### src/rtl/dmem_arbiter.sv
// dmem_arbiter: shares the single-ported data memory between the pipeline
// MEM stage (port A, fixed priority) and the image loader/readback DMA
// (port B, protected by a starvation counter). One access is outstanding at
// a time; writes finish in their issue cycle, reads wait RD_LAT cycles for
// memory data and then deliver it through a registered one-cycle rvalid pulse.
module dmem_arbiter #(
    parameter int WORD_LEN   = 32,
    parameter int RD_LAT     = 1,
    parameter int STARVE_MAX = 4
) (
    input  logic                clk,
    input  logic                rst,

    input  logic                a_req,
    input  logic                a_we,
    input  logic [WORD_LEN-1:0] a_addr,
    input  logic [WORD_LEN-1:0] a_wdata,
    output logic                a_gnt,
    output logic                a_rvalid,
    output logic [WORD_LEN-1:0] a_rdata,
    output logic                a_stall,

    input  logic                b_req,
    input  logic                b_we,
    input  logic [WORD_LEN-1:0] b_addr,
    input  logic [WORD_LEN-1:0] b_wdata,
    output logic                b_gnt,
    output logic                b_rvalid,
    output logic [WORD_LEN-1:0] b_rdata,

    output logic                mem_re,
    output logic                mem_we,
    output logic [WORD_LEN-1:0] mem_addr,
    output logic [WORD_LEN-1:0] mem_wdata,
    input  logic [WORD_LEN-1:0] mem_rdata
);

    typedef enum logic {
        IDLE    = 1'b0,
        RD_WAIT = 1'b1
    } state_t;

    typedef enum logic {
        OWN_A = 1'b0,
        OWN_B = 1'b1
    } owner_t;

    state_t     state;
    owner_t     owner;
    logic [2:0] lat_cnt;
    logic [3:0] b_wait_cnt;

    logic       a_elig;
    logic       b_elig;
    logic       b_starved;
    logic       sel_a;
    logic       sel_b;
    logic       win_we;
    logic       issue;

    // Arbitration, issue muxing and stall: all decided in the issue cycle.
    always_comb begin
        // NOTE: every signal assigned in this block gets a default first, so
        // no path leaves one unassigned and no latch is inferred.
        a_elig    = 1'b0;
        b_elig    = 1'b0;
        b_starved = 1'b0;
        sel_a     = 1'b0;
        sel_b     = 1'b0;

        // Holding reset low or waiting on a read blocks any new issue; a port
        // whose read completes this cycle must not be re-granted on the same
        // still-held request.
        if (rst && (state == IDLE)) begin
            a_elig = a_req & ~a_rvalid;
            b_elig = b_req & ~b_rvalid;
        end

        b_starved = b_elig && (b_wait_cnt >= 4'(STARVE_MAX));
        sel_b     = b_starved || (b_elig && !a_elig);
        sel_a     = a_elig && !sel_b;
        issue     = sel_a || sel_b;

        // With no winner the A inputs are passed through on the address and
        // data buses; the enables stay low so memory ignores them.
        win_we    = sel_b ? b_we    : a_we;
        mem_addr  = sel_b ? b_addr  : a_addr;
        mem_wdata = sel_b ? b_wdata : a_wdata;
        mem_we    = issue &  win_we;
        mem_re    = issue & ~win_we;

        a_gnt     = sel_a;
        b_gnt     = sel_b;

        // A granted write needs no hold; a read holds the pipeline until the
        // cycle its data shows up.
        a_stall   = rst & a_req & ~(a_gnt & a_we) & ~a_rvalid;
    end

    // Access sequencing: launch reads, count out the memory latency, then
    // capture the data into the owning port and pulse its rvalid.
    always_ff @(posedge clk or negedge rst) begin
        if (!rst) begin
            state    <= IDLE;
            owner    <= OWN_A;
            lat_cnt  <= 3'd0;
            a_rvalid <= 1'b0;
            b_rvalid <= 1'b0;
            a_rdata  <= '0;
            b_rdata  <= '0;
        end else begin
            // NOTE: state is updated with non-blocking assignments so every
            // register samples the pre-edge values, independent of the order
            // the statements are written in.
            a_rvalid <= 1'b0;
            b_rvalid <= 1'b0;

            case (state)
                IDLE: begin
                    if (issue && !win_we) begin
                        state   <= RD_WAIT;
                        lat_cnt <= 3'(RD_LAT);
                        owner   <= sel_b ? OWN_B : OWN_A;
                    end
                end

                RD_WAIT: begin
                    if (lat_cnt == 3'd1) begin
                        state   <= IDLE;
                        lat_cnt <= 3'd0;
                        if (owner == OWN_B) begin
                            b_rdata  <= mem_rdata;
                            b_rvalid <= 1'b1;
                        end else begin
                            a_rdata  <= mem_rdata;
                            a_rvalid <= 1'b1;
                        end
                    end else begin
                        lat_cnt <= lat_cnt - 3'd1;
                    end
                end

                default: begin
                    state <= IDLE;
                end
            endcase
        end
    end

    // Starvation counter: counts cycles B is kept waiting, saturating at
    // STARVE_MAX so B is pushed ahead of A once it reaches the limit.
    always_ff @(posedge clk or negedge rst) begin
        if (!rst) begin
            b_wait_cnt <= 4'd0;
        end else if (b_req && !b_gnt) begin
            if (b_wait_cnt < 4'(STARVE_MAX)) begin
                b_wait_cnt <= b_wait_cnt + 4'd1;
            end
        end else begin
            b_wait_cnt <= 4'd0;
        end
    end

endmodule

### config.mk
export PLATFORM = asap7
export DESIGN_NAME = dmem_arbiter
export DESIGN_NICKNAME = d
export VERILOG_FILES = /design/src/rtl/dmem_arbiter.sv
export SDC_FILE = /design/constraint.sdc
export NUM_CORES = 1
export LEC_CHECK = 0
export ABC_AREA = 1
export BUFFER_PORTS_ARGS = -buffer_cell BUFx2_ASAP7_75t_R
export CORE_UTILIZATION = 47
export CORNER = BC
export DETAILED_ROUTE_END_ITERATION = 8
export GPL_TIMING_DRIVEN = 0
export PLACE_DENSITY = 0.9
export SETUP_SLACK_MARGIN = 20.0
export SLEW_MARGIN = 20
export SYNTH_ARGS = -nofsm -noshare
export SYNTH_HDL_FRONTEND = slang
export SYNTH_SLANG_ARGS = --single-unit
### constraint.sdc
# times in ps, capacitances in fF
create_clock -name clk -period 196 [get_ports clk]
set_input_delay 19.6 -clock clk [delete_from_list [all_inputs] [get_ports clk]]
set_output_delay 19.6 -clock clk [all_outputs]
set_load 2 [all_outputs]
; Yosys cells after proc, flatten, opt, wreduce, memory -nomap -nowiden
; Cells that the tools add are included.
[totals]
output_inout_bits = 135
elab_cells = 63
inputBits = 166
ff_bits = 75
[op_classes]
magnitude_cmp = 2
muxes = 20
bitwise = 14
addsub = 2
eq_ne = 3
n_reduce_logical = 14
[op_table]
columns = op, n
row1 = two-way mux 32 bit, 2
row2 = two-way mux 1 bit, 12
row3 = AND 1 bit, 8
row4 = two-way mux 4 bit, 2
row5 = logical AND 1 bit, 6
row6 = two-way mux 3 bit, 2
row7 = NOT 1 bit, 6
row8 = one-hot mux 3 bit (2 select lines), 1
row9 = AND reduction 3 bit, 2
row10 = "adder 4 x 1 -> 4 bit, second input constant", 1
row11 = ">= comparator 4 x 3 -> 1 bit, second input constant", 1
row12 = "less-than comparator 4 x 3 -> 1 bit, second input constant", 1
row13 = "inequality test 2 x 1 -> 1 bit, second input constant", 2
row14 = "== test 3 x 1 -> 1 bit, second input constant", 1
row15 = logical NOT 1 bit, 3
row16 = "subtractor 3 x 1 -> 3 bit, second input constant", 1
row17 = logical OR 1 bit, 2
row18 = one-hot mux 1 bit (2 select lines), 1
row19 = AND reduction 2 bit, 1

; Longest topological paths before layout
; Gate-level depths: netlist of run 1.
[logic_depth]
depth_word = 12
ltp_mapped = 8
mapped_depth_nobuf = 7

; Least setup slack after synthesis of run 1
; OpenSTA, ideal clock, no wires.
[synth_timing]
path_type = register -> output
startpoint = register state
endpoint = output mem_wdata[10]
setup_slack_ps = 15.3
stages_incl_launch_ff = 7
arrival_time_ps = 161.1
n_path_buf = 2
required_time_ps = 176.4
path_cell_list = DFFASRHQNx1 > NAND2x2 > NOR2x2 > NAND2x2 > BUFx6f > BUFx3 > AO21x2
[synth_via]
elab_chain_len = 7
elab_cells_between_ends = 9
classes_between = mux: 3 / bitwise: 1 / reduce/logical: 5
[synth_lines]
columns = element, line_no
row1 = "start, declared", 48  ; state_t state;
row2 = "start signal, assigned", 104  ; state <= IDLE;
row3 = "start signal, assigned", 121  ; state <= RD_WAIT;
row4 = "start signal, assigned", 129  ; state <= IDLE;
row5 = NOT 1 bit (no source line) *, --
row6 = logical AND 1 bit *, 74  ; if (rst && (state == IDLE)) begin
row7 = two-way mux 1 bit, 74
row8 = logical NOT 1 bit, 80  ; sel_b = b_starved || (b_elig && !a_elig);
row9 = logical AND 1 bit, 80
row10 = logical OR 1 bit *, 80
row11 = two-way mux 32 bit *, 88  ; mem_wdata = sel_b ? b_wdata : a_wdata;
row12 = "end, declared", 34  ; output logic [WORD_LEN-1:0] mem_wdata,
; Mark *: on every way between the ends. The rest lies on a longest branch, timed or not.

; Final worst setup path of run 1
[layout_timing]
startpoint = register a_rvalid
endpoint = output mem_wdata[13]
[layout_via]
elab_chain_len = 7
[layout_lines]
columns = element, line_no
row1 = "start, declared", 19  ; output logic a_rvalid,
row2 = "start signal, assigned", 107  ; a_rvalid <= 1'b0;
row3 = "start signal, assigned", 115  ; a_rvalid <= 1'b0;
row4 = "start signal, assigned", 136  ; a_rvalid <= 1'b1;
row5 = NOT 1 bit, 75  ; a_elig = a_req & ~a_rvalid;
row6 = AND 1 bit, 75
row7 = two-way mux 1 bit, 74
row8 = logical NOT 1 bit, 80
row9 = logical AND 1 bit, 80
row10 = logical OR 1 bit, 80
row11 = two-way mux 32 bit, 88
; No other way between the ends.

==> metrics.csv, run 1 <==
metric,value,unit
die_x,14.1,um
drv_cap,0,
yosysUniqueCellTypes,24,
design_area,116,um^2
endpoint_kind,output pin,
insertion_delay,48,ps
final_common_cell,BUFx2,
final_core_util,0.812,
htreeDepth,3,
skew,3.10,ps
vias,7253,
root_buffer,BUFx4,
peakVddDrop,9.65,mV
start_util,0.480,
wl_per_cell,2.40,um
grt_remaining_overflow,0,
dr.pass1.iters,4,
post-route-drc-count,0,
worstSetupPathType,reg2out,
fin_crit_sh,1.24,
nets,1192,
synth.top_cell.area_share,0.416,
worstPathMaxFanout,10,
clock-sinks,75,
clk_pin_slew_worst_paths,18,ps
synth_area_leader_cell,DFFASRHQNx1,
syn_area,68.4,um^2
ys_seq_area_frac,0.416,
fp-row-count,44,
grt_pass1_wl,3480,um
synth_warnings,1,
routed_wl,2690,um
synthTopCellsByArea,"DFFASRHQNx1, OAI21x1, AND3x1, AO21x2, NAND2x1",
synth_cells,523,
leakagePower,74.9,nW
final-max-slew-violation-count,0,
drt-initial-drc-count,165,
grt_pass1_vias,6642,
power_density,35100,nW/um^2
cp_data_arrival_time,224,ps
hold_class,in2async,
n_fill_cell,567,
slew_headroom,0.339,
antenna_cells,0,
die_h,14.1,um
ys_ff_latch,75,
hold_violations,0,
place.gp.congestion,0.668,
worstMarginPinSlew,211,ps
drtAntennaViolNets,0,
tritoncts,built,
fin_crit,243,ps
violations,negative setup slack,
worstPathRequired,176,ps
track_usage,0.141,
p_total,4.06,mW
max_freq,4.11,GHz
final_cell_mix,"BUFx2, INVx1, DFFASRHQNx1, TIEHIx1",
drive_gt1_frac,0.583,
dp_hpwl,1650,um
grt_max_degree,62,
status,"finished, violations left",
setup_viol,72,
io_pins,301,
coreArea,142,um^2
dieArea,198,um^2
cts_inserted_buffers,9,
drt-vias-per-instance,6.48,
cts_buffer_depth,2,
avgSynthCellArea,0.131,um^2
io_buffer_count,300,
rsz0062_at_grt,true,
worstSetupStartpointType,flop,
whs,6.22,ps
worst_slack,-47.2,ps
placed_area,96.1,um^2
synthToLayoutAreaGrowth,69.1,%
critical path, stage by stage, from the launching register on:
cell and delay (ps):
DFFASRHQNx1 52, NAND2x2 15, INVx3 8, NAND2x2 15, BUFx3 19, BUFx4f 18, AND3x1 19, AO21x2 12
BUFx2 15
synthesized netlist by cell type:
cell / instances
INVx1: 110
DFFASRHQNx1: 75
AND3x1: 68
OAI21x1: 68
NAND2x1: 61
AO21x2: 57
NAND2x2: 16
BUFx3: 13
AO21x1: 10
BUFx2: 6
BUFx4f: 6
NOR2x1: 6
BUFx12f: 5
BUFx6f: 5
AND2x2: 3
AND3x4: 2
AOI21x1: 2
INVx2: 2
NAND3x1: 2
XNOR2x2: 2
AND2x4: 1
INVx3: 1
NOR2x2: 1
TIEHIx1: 1
metrics by stage:
stage               worst slack, ps  setup TNS, ps  std cells
finish                        -47.2          -3052       1119
global route                  -55.6          -3623       1119
CTS                           -46.9          -3005       1089
detailed placement             -110          -7847        985
global placement               -109          -7742        985
floorplan                      19.2              0        597
worst paths after layout:
kind | startpoint | slack [ps] | endpoint | depth (start not counted)
setup / recovery | a_rvalid$_DFF_PN0_ | -47 | mem_wdata[13] | 8
hold / removal | rst | 6 | a_rdata[24]$_DFFE_PN0P_ | 3
setup reg to reg | a_rvalid$_DFF_PN0_ | -7 | owner$_DFFE_PN0P_ | 11
hold reg to reg | a_rdata[29]$_DFFE_PN0P_ | 48 | a_rdata[29]$_DFFE_PN0P_ | 3
max in group asynchronous | rst | 124 | b_rdata[27]$_DFFE_PN0P_ | 2
min in group clk | mem_rdata[18] | 7 | b_rdata[18]$_DFFE_PN0P_ | 5
flip-flops by register name (all words and copies together) (netlist names):
name / cells
b_rdata: 32
a_rvalid: 1
b_wait_cnt: 4
a_rdata: 32
state: 1
b_rvalid: 1
owner: 1
lat_cnt: 3
area by class of cell:
type                            instances  area (um^2)  share of cell area
Timing Repair Buffer                  418         35.1               0.303
Multi-Input combinational cell        299         33.3               0.288
Sequential cell                        75         28.4               0.246
Buffer                                 35         6.08              0.0526
Inverter                              113         5.06              0.0437
Tie cell                               75         3.28              0.0284
Tap cell                               88         2.57              0.0222
Clock buffer                           13         1.63              0.0141
Clock inverter                          3        0.219             0.00189
power breakdown:
| part | internal, mW | switching (mW) | leakage [nW] | total [mW] |
|---|---|---|---|---|
| logic | 1.19 | 1.35 | 64.8 | 2.54 |
| registers | 0.972 | 0.118 | 8.64 | 1.09 |
| clock network | 0.215 | 0.216 | 1.48 | 0.431 |
| total | 2.37 | 1.69 | 74.9 | 4.06 |
per-layer routing:
metal,global-route usage,wire [um],vias to the layer above
M1,-,-,2562
M2,0.264,698,3703
M3,0.303,1330,812
M4,0.0741,479,176
M5,0.0496,174,0
M6,0,0,0
M7,0,0,-
repair_timing:
item | CTS | global route
endpoints found under the hold margin | 130 | 0
cloned | 6 | 12
endpoints found under the setup margin | 138 | 141
gates resized for setup | 60 | 128
pin swaps | 10 | 24
hold buffers | 70 | 0
setup buffers | 12 | 18
logic make-up (layout without fill, tap and decap cells):
logic type	Yosys count	after routing	share of synthesized area
AO/OA/AOI/OAI	137	137	0.217
XOR/XNOR	2	2	0.00469
buffers and inverters	148	582	0.136
flip-flops	75	75	0.416
other	1	75	0.000640
AND/OR/NAND/NOR	160	160	0.226
Power figures use the tool's default switching activity.
==> run 2, diff against run 1 <==
- SETUP_SLACK_MARGIN: 20.0 -> unset
==> run 2 against run 1 <==
Net effect:
- the flow finishes with violations (negative hold slack, negative setup slack)
- non-clock buffer count is 30 lower
- sequential power hardly changed
- clock power is 14% lower
- via count is 8.7% lower
- wire length is 18% lower
- clock-buffer cell count is 2 lower
- worst hold slack worse by 7.4 ps
- sequential share of layout area is 2.1 points higher
- die area stayed put
- worst setup slack better by 6.9 ps
- first-iteration DRC count is 22% lower
- largest cell class unchanged
- highest routed layer unchanged
==> metrics.csv, run 2 (synthesis gave the netlist of run 1 again) <==
metric,value,unit
status,"finished, violations left",
violations,"negative hold slack, negative setup slack",
fin_crit,236,ps
r2r-start,state$_DFF_PN0_,
vias,6623,
slew_headroom,0.463,
routed-wl-m3,1080,um
max_freq,4.23,GHz
die_h,14.1,um
hold_class,in2async,
final_common_cell,BUFx2,
final-max-slew-violation-count,0,
crit_chain,NAND2x2 -> INVx3 -> NAND2x2 -> BUFx6f -> BUFx6f -> AND3x1 -> AO21x2 -> BUFx2,
p_sw,1.46,mW
root_buffer,BUFx4,
cts_buffer_depth,2,
antenna_cells,0,
cpPeakStageDelay,50,ps
p_int,2.11,mW
whs,-1.22,ps
cts_inserted_buffers,9,
drt-initial-drc-count,129,
endpoint_kind,output pin,
io_pins,301,
dr_wl_m4,358,um
final_cell_mix,"BUFx2, INVx1, DFFASRHQNx1, TIEHIx1",
wl_m2,637,um
drv_cap,0,
clk_pin_slew_worst_paths,18,ps
fp-row-count,44,
top_regs,"a_rdata: 32 flops, b_rdata: 32 flops, b_wait_cnt: 4 flops",
worstPathMaxFanout,10,
io_buffer_count,300,
leakagePower,57.9,nW
dp_slack,-99.5,ps
wl_per_cell,2.02,um
power_density,33500,nW/um^2
setup_viol,69,
p_sw_frac,0.409,
drtAntennaViolNets,0,
routed_wl,2200,um
worst_slack,-40.3,ps
track_usage,0.132,
coreArea,142,um^2
place.gp.congestion,0.645,
clock-sinks,75,
post-route-drc-count,0,
nets,1162,
die_x,14.1,um
rrSetupSlack,9,ps
pwr-share-comb,0.594,
grt_max_degree,51,
peakVddDrop,7.60,mV
insertion_delay,46,ps
dp_hpwl,1630,um
hold_violations,3,
skew,2.99,ps
worstSetupPathType,reg2out,
timing.rr.end,a_rdata[1]$_DFFE_PN0P_,
cp-startpoint,a_rvalid$_DFF_PN0_,
clkPwrFrac,0.103,
drt-vias-per-instance,6.09,
tritoncts,built,
grt_pass1_wl,3280,um
rsz0062_at_grt,true,
drive_gt1_frac,0.524,
fin_crit_sh,1.21,
cp_data_arrival_time,217,ps
grt_pass1_vias,6535,
cp_slowest_cell,DFFASRHQNx1,
dr.pass1.iters,4,
r2r_cells,7,
grt_remaining_overflow,0,
worstMarginPinSlew,172,ps
pwr-share-seq,0.303,
start_util,0.480,
worstPathRequired,176,ps
p_total,3.57,mW
synthToLayoutAreaGrowth,55.6,%
dieArea,198,um^2
worstSetupStartpointType,flop,
htreeDepth,3,
-- run 2: changes by cell type in the layout (fill, tap and decap cells not counted), sizes merged --
cell and delta:
BUF -32, INV +1
-- run 2: area by class of cell --
class / count / area, um^2
timing repair buffer: 388 / 29.5
tie: 75 / 3.28
fill: 690 / 36.0
multi-input combinational: 299 / 30.7
clock buffer: 11 / 1.27
buffer: 35 / 5.35
sequential: 75 / 28.4
clock inverter: 4 / 0.306
inverter: 113 / 5.00
tap: 88 / 2.57
-- run 2: metal layers --
metal | part of all wire | up-vias | track usage
M5 | 0.059 | 0 | 0.0475
M4 | 0.16 | 148 | 0.0540
M2 | 0.29 | 3341 | 0.258
M7 | 0 | - | 0
M6 | 0 | 0 | 0
M1 | - | 2501 | -
M3 | 0.49 | 633 | 0.282
-- run 2: critical path: cells and delay by family, from the launching register on --
family	cells	cell delay, ps
AOI/OAI and AO/OA	1	13
buffers and inverters	4	57
DFF	1	50
and+or+nand+nor	3	49
-- run 2: worst max path at each step --
| stage | slack [ps] | depth (start not counted) | endpoint |
|---|---|---|---|
| after floorplan | 15 | 6 | mem_wdata[10] |
| after global placement | -103 | 8 | mem_wdata[10] |
| after detailed placement | -100 | 8 | mem_wdata[10] |
| after CTS | -43 | 9 | mem_we |
| after global routing | -49 | 8 | mem_addr[9] |
| final | -40 | 8 | mem_wdata[1] |
-- run 2: what timing repair did --
action / in CTS / in global routing
endpoints found under the hold margin: 119 / 0
setup buffers: 11 / 5
hold buffers: 69 / 0
pin swaps: 8 / 8
setup endpoints to repair: 78 / 69
cloned: 2 / 1
gates resized for setup: 42 / 28
-- run 2: stage by stage --
step	cells	cell area [um^2]	setup TNS (ps)	hold slack, ps	util
after floorplan	597	71.6	0	2.70	-
after global placement	985	96.1	-7311	35.4	0.675
after detailed placement	985	96.1	-7037	35.9	0.675
after CTS	1082	105	-2754	2.38	0.738
after global routing	1088	106	-3125	1.14	0.747
final	1088	106	-2509	-1.22	0.747
-- run 2: power groups by stage --
stage	clock [mW]	combinational [mW]	sequential [mW]
final	0.369	2.12	1.08
after global routing	0.388	2.21	1.09
after CTS	0.369	2.08	1.08
after detailed placement	0	1.96	1.10
after global placement	0	1.94	1.09
after floorplan	0	1.39	1.09
==> run 3, diff against run 2 <==
- CELL_PAD_IN_SITES_DETAIL_PLACEMENT: unset -> 1
- CELL_PAD_IN_SITES_GLOBAL_PLACEMENT: unset -> 2
- CORE_UTILIZATION: 47 -> 27
- PLACE_DENSITY: 0.9 -> 0.89
==> run 3 against run 2 <==
Net effect:
- the flow finishes with violations (negative setup slack)
- combinational power is essentially flat
- core utilization shrank 31 points
- cell count grew 3.1%
- wire length grew 8.8%
- register-to-register slack lost 5 ps
- clock power grew 13%
- sequential share of layout area shrank 0.50 points
- global-route usage shrank 4.2 points
- first-iteration DRC count shrank 29%
- critical endpoint is now mem_wdata[21]
- highest routed layer unchanged
==> metrics.csv, run 3 (synthesis gave the netlist of run 1 again) <==
metric,value,unit
final_cell_mix,"BUFx2, INVx1, DFFASRHQNx1, TIEHIx1",
hold_depth,5,
synthToLayoutAreaGrowth,58.6,%
fp-row-count,58,
setup_tns,-2744,ps
drt-vias-per-instance,5.78,
nets,1167,
hold_violations,0,
routed_wl,2400,um
io_buffer_count,300,
worst_slack,-43.4,ps
cts_inserted_buffers,9,
clk_pin_slew_worst_paths,20,ps
skew,2.51,ps
final-max-slew-violation-count,0,
timing.rr.end,b_wait_cnt[0]$_DFFE_PN0P_,
worstPathRequired,176,ps
worstSetupEndpoint,mem_wdata[21],
violations,negative setup slack,
setup_viol,69,
use_m2,0.196,
io_pins,301,
grt_util_m4,0.0487,
endpoint_kind,output pin,
die_x,17.9,um
worstMarginPinSlew,73.9,ps
vias,6483,
r2r-start,b_rvalid$_DFF_PN0_,
rrSetupSlack,4,ps
drt-initial-drc-count,92,
dieArea,321,um^2
coreArea,249,um^2
post-route-drc-count,0,
grt_pass1_vias,6496,
use_m3,0.168,
peakVddDrop,6.68,mV
root_buffer,BUFx4,
wl_per_cell,2.13,um
htreeDepth,3,
top_regs,"a_rdata: 32 flops, b_rdata: 32 flops, b_wait_cnt: 4 flops",
antenna_cells,0,
dp_hpwl,1850,um
tritoncts,built,
slew_headroom,0.769,
max_freq,4.18,GHz
fin_crit_sh,1.22,
drtAntennaViolNets,0,
drive_gt1_frac,0.529,
insertion_delay,48,ps
track_usage,0.0893,
status,"finished, violations left",
start_util,0.275,
grt_remaining_overflow,0,
cp_data_arrival_time,220,ps
clock-sinks,75,
p_total,3.59,mW
cts_buffer_depth,2,
grt_pass1_wl,3630,um
drv_cap,0,
hold_class,in2reg,
rsz0062_at_grt,true,
leakagePower,59.1,nW
place.gp.congestion,0.528,
final_common_cell,BUFx2,
gr-max-usage-layer,M2,
dr.pass1.iters,4,
grt_max_degree,27,
fin_crit,239,ps
r2r_cells,8,
cp-startpoint,a_rvalid$_DFF_PN0_,
worstSetupStartpointType,flop,
worstSetupPathType,reg2out,
power_density,33100,nW/um^2
worstPathMaxFanout,10,
die_h,17.9,um
==> run 3: cell count changes in the layout (fill, tap and decap cells not counted), sizes merged <==
cell | previous run | this run
INV | 117 | 116
BUF | 434 | 440
CKINVDC | 0 | 1
==> run 3: where the power goes <==
| part | total (mW) | internal (mW) | switching, mW |
|---|---|---|---|
| combinational | 2.10 | 0.964 | 1.14 |
| sequential | 1.07 | 0.971 | 0.104 |
| clock | 0.417 | 0.188 | 0.229 |
| total | 3.59 | 2.12 | 1.47 |
==> run 3: cell type report <==
class                      instances  area [um^2]
fill                            1756          140
multi-input combinational        299         30.7
timing repair buffer             393         30.3
sequential                        75         28.4
buffer                            35         5.35
inverter                         113         5.03
tap                              116         3.38
tie                               75         3.28
clock buffer                      12         1.40
clock inverter                     4        0.583
==> run 3: per-layer routing <==
metal / wire length (um) / share of wire / up-vias
M1: - / - / 2512
M2: 915 / 0.38 / 3442
M3: 1040 / 0.43 / 436
M4: 347 / 0.14 / 93
M5: 91 / 0.038 / 0
M6: 0 / 0 / 0
M7: 0 / 0 / -
==> run 3: worst min path at each step <==
stage	from	slack (ps)	endpoint
final	mem_rdata[6]	7	b_rdata[6]$_DFFE_PN0P_
after global routing	mem_rdata[6]	5	b_rdata[6]$_DFFE_PN0P_
after CTS	mem_rdata[10]	5	a_rdata[10]$_DFFE_PN0P_
after detailed placement	rst	29	a_rdata[15]$_DFFE_PN0P_
after global placement	mem_rdata[16]	36	b_rdata[16]$_DFFE_PN0P_
after floorplan	rst	3	a_rdata[0]$_DFFE_PN0P_
==> run 3: stage by stage <==
stage | area, um^2 | utilization | setup WS (ps) | std cells | hold WS, ps
floorplan | 71.6 | - | 15.3 | 597 | 2.70
global placement | 96.9 | 0.390 | -113 | 1013 | 36.3
detailed placement | 97.8 | 0.393 | -58.1 | 1016 | 28.6
CTS | 107 | 0.431 | -45.6 | 1116 | 5.25
global route | 108 | 0.436 | -53.5 | 1122 | 4.61
finish | 108 | 0.436 | -43.4 | 1122 | 7.26
==> run 3: critical path, stage by stage, from the launching register on <==
cell         delay, ps
DFFASRHQNx1         52
NAND2x2             15
INVx3                8
NAND2x2             14
BUFx6f              19
BUFx6f              16
AND3x1              19
AO21x2              12
BUFx2               15
==> run 3: what timing repair did <==
action / 4_1_cts / 5_1_grt
setup buffers: 11 / 4
gates resized for setup: 40 / 23
setup endpoints to repair: 69 / 81
hold buffers: 72 / 0
endpoints found under the hold margin: 128 / 0
cloned: 1 / 2
pin swaps: 14 / 2
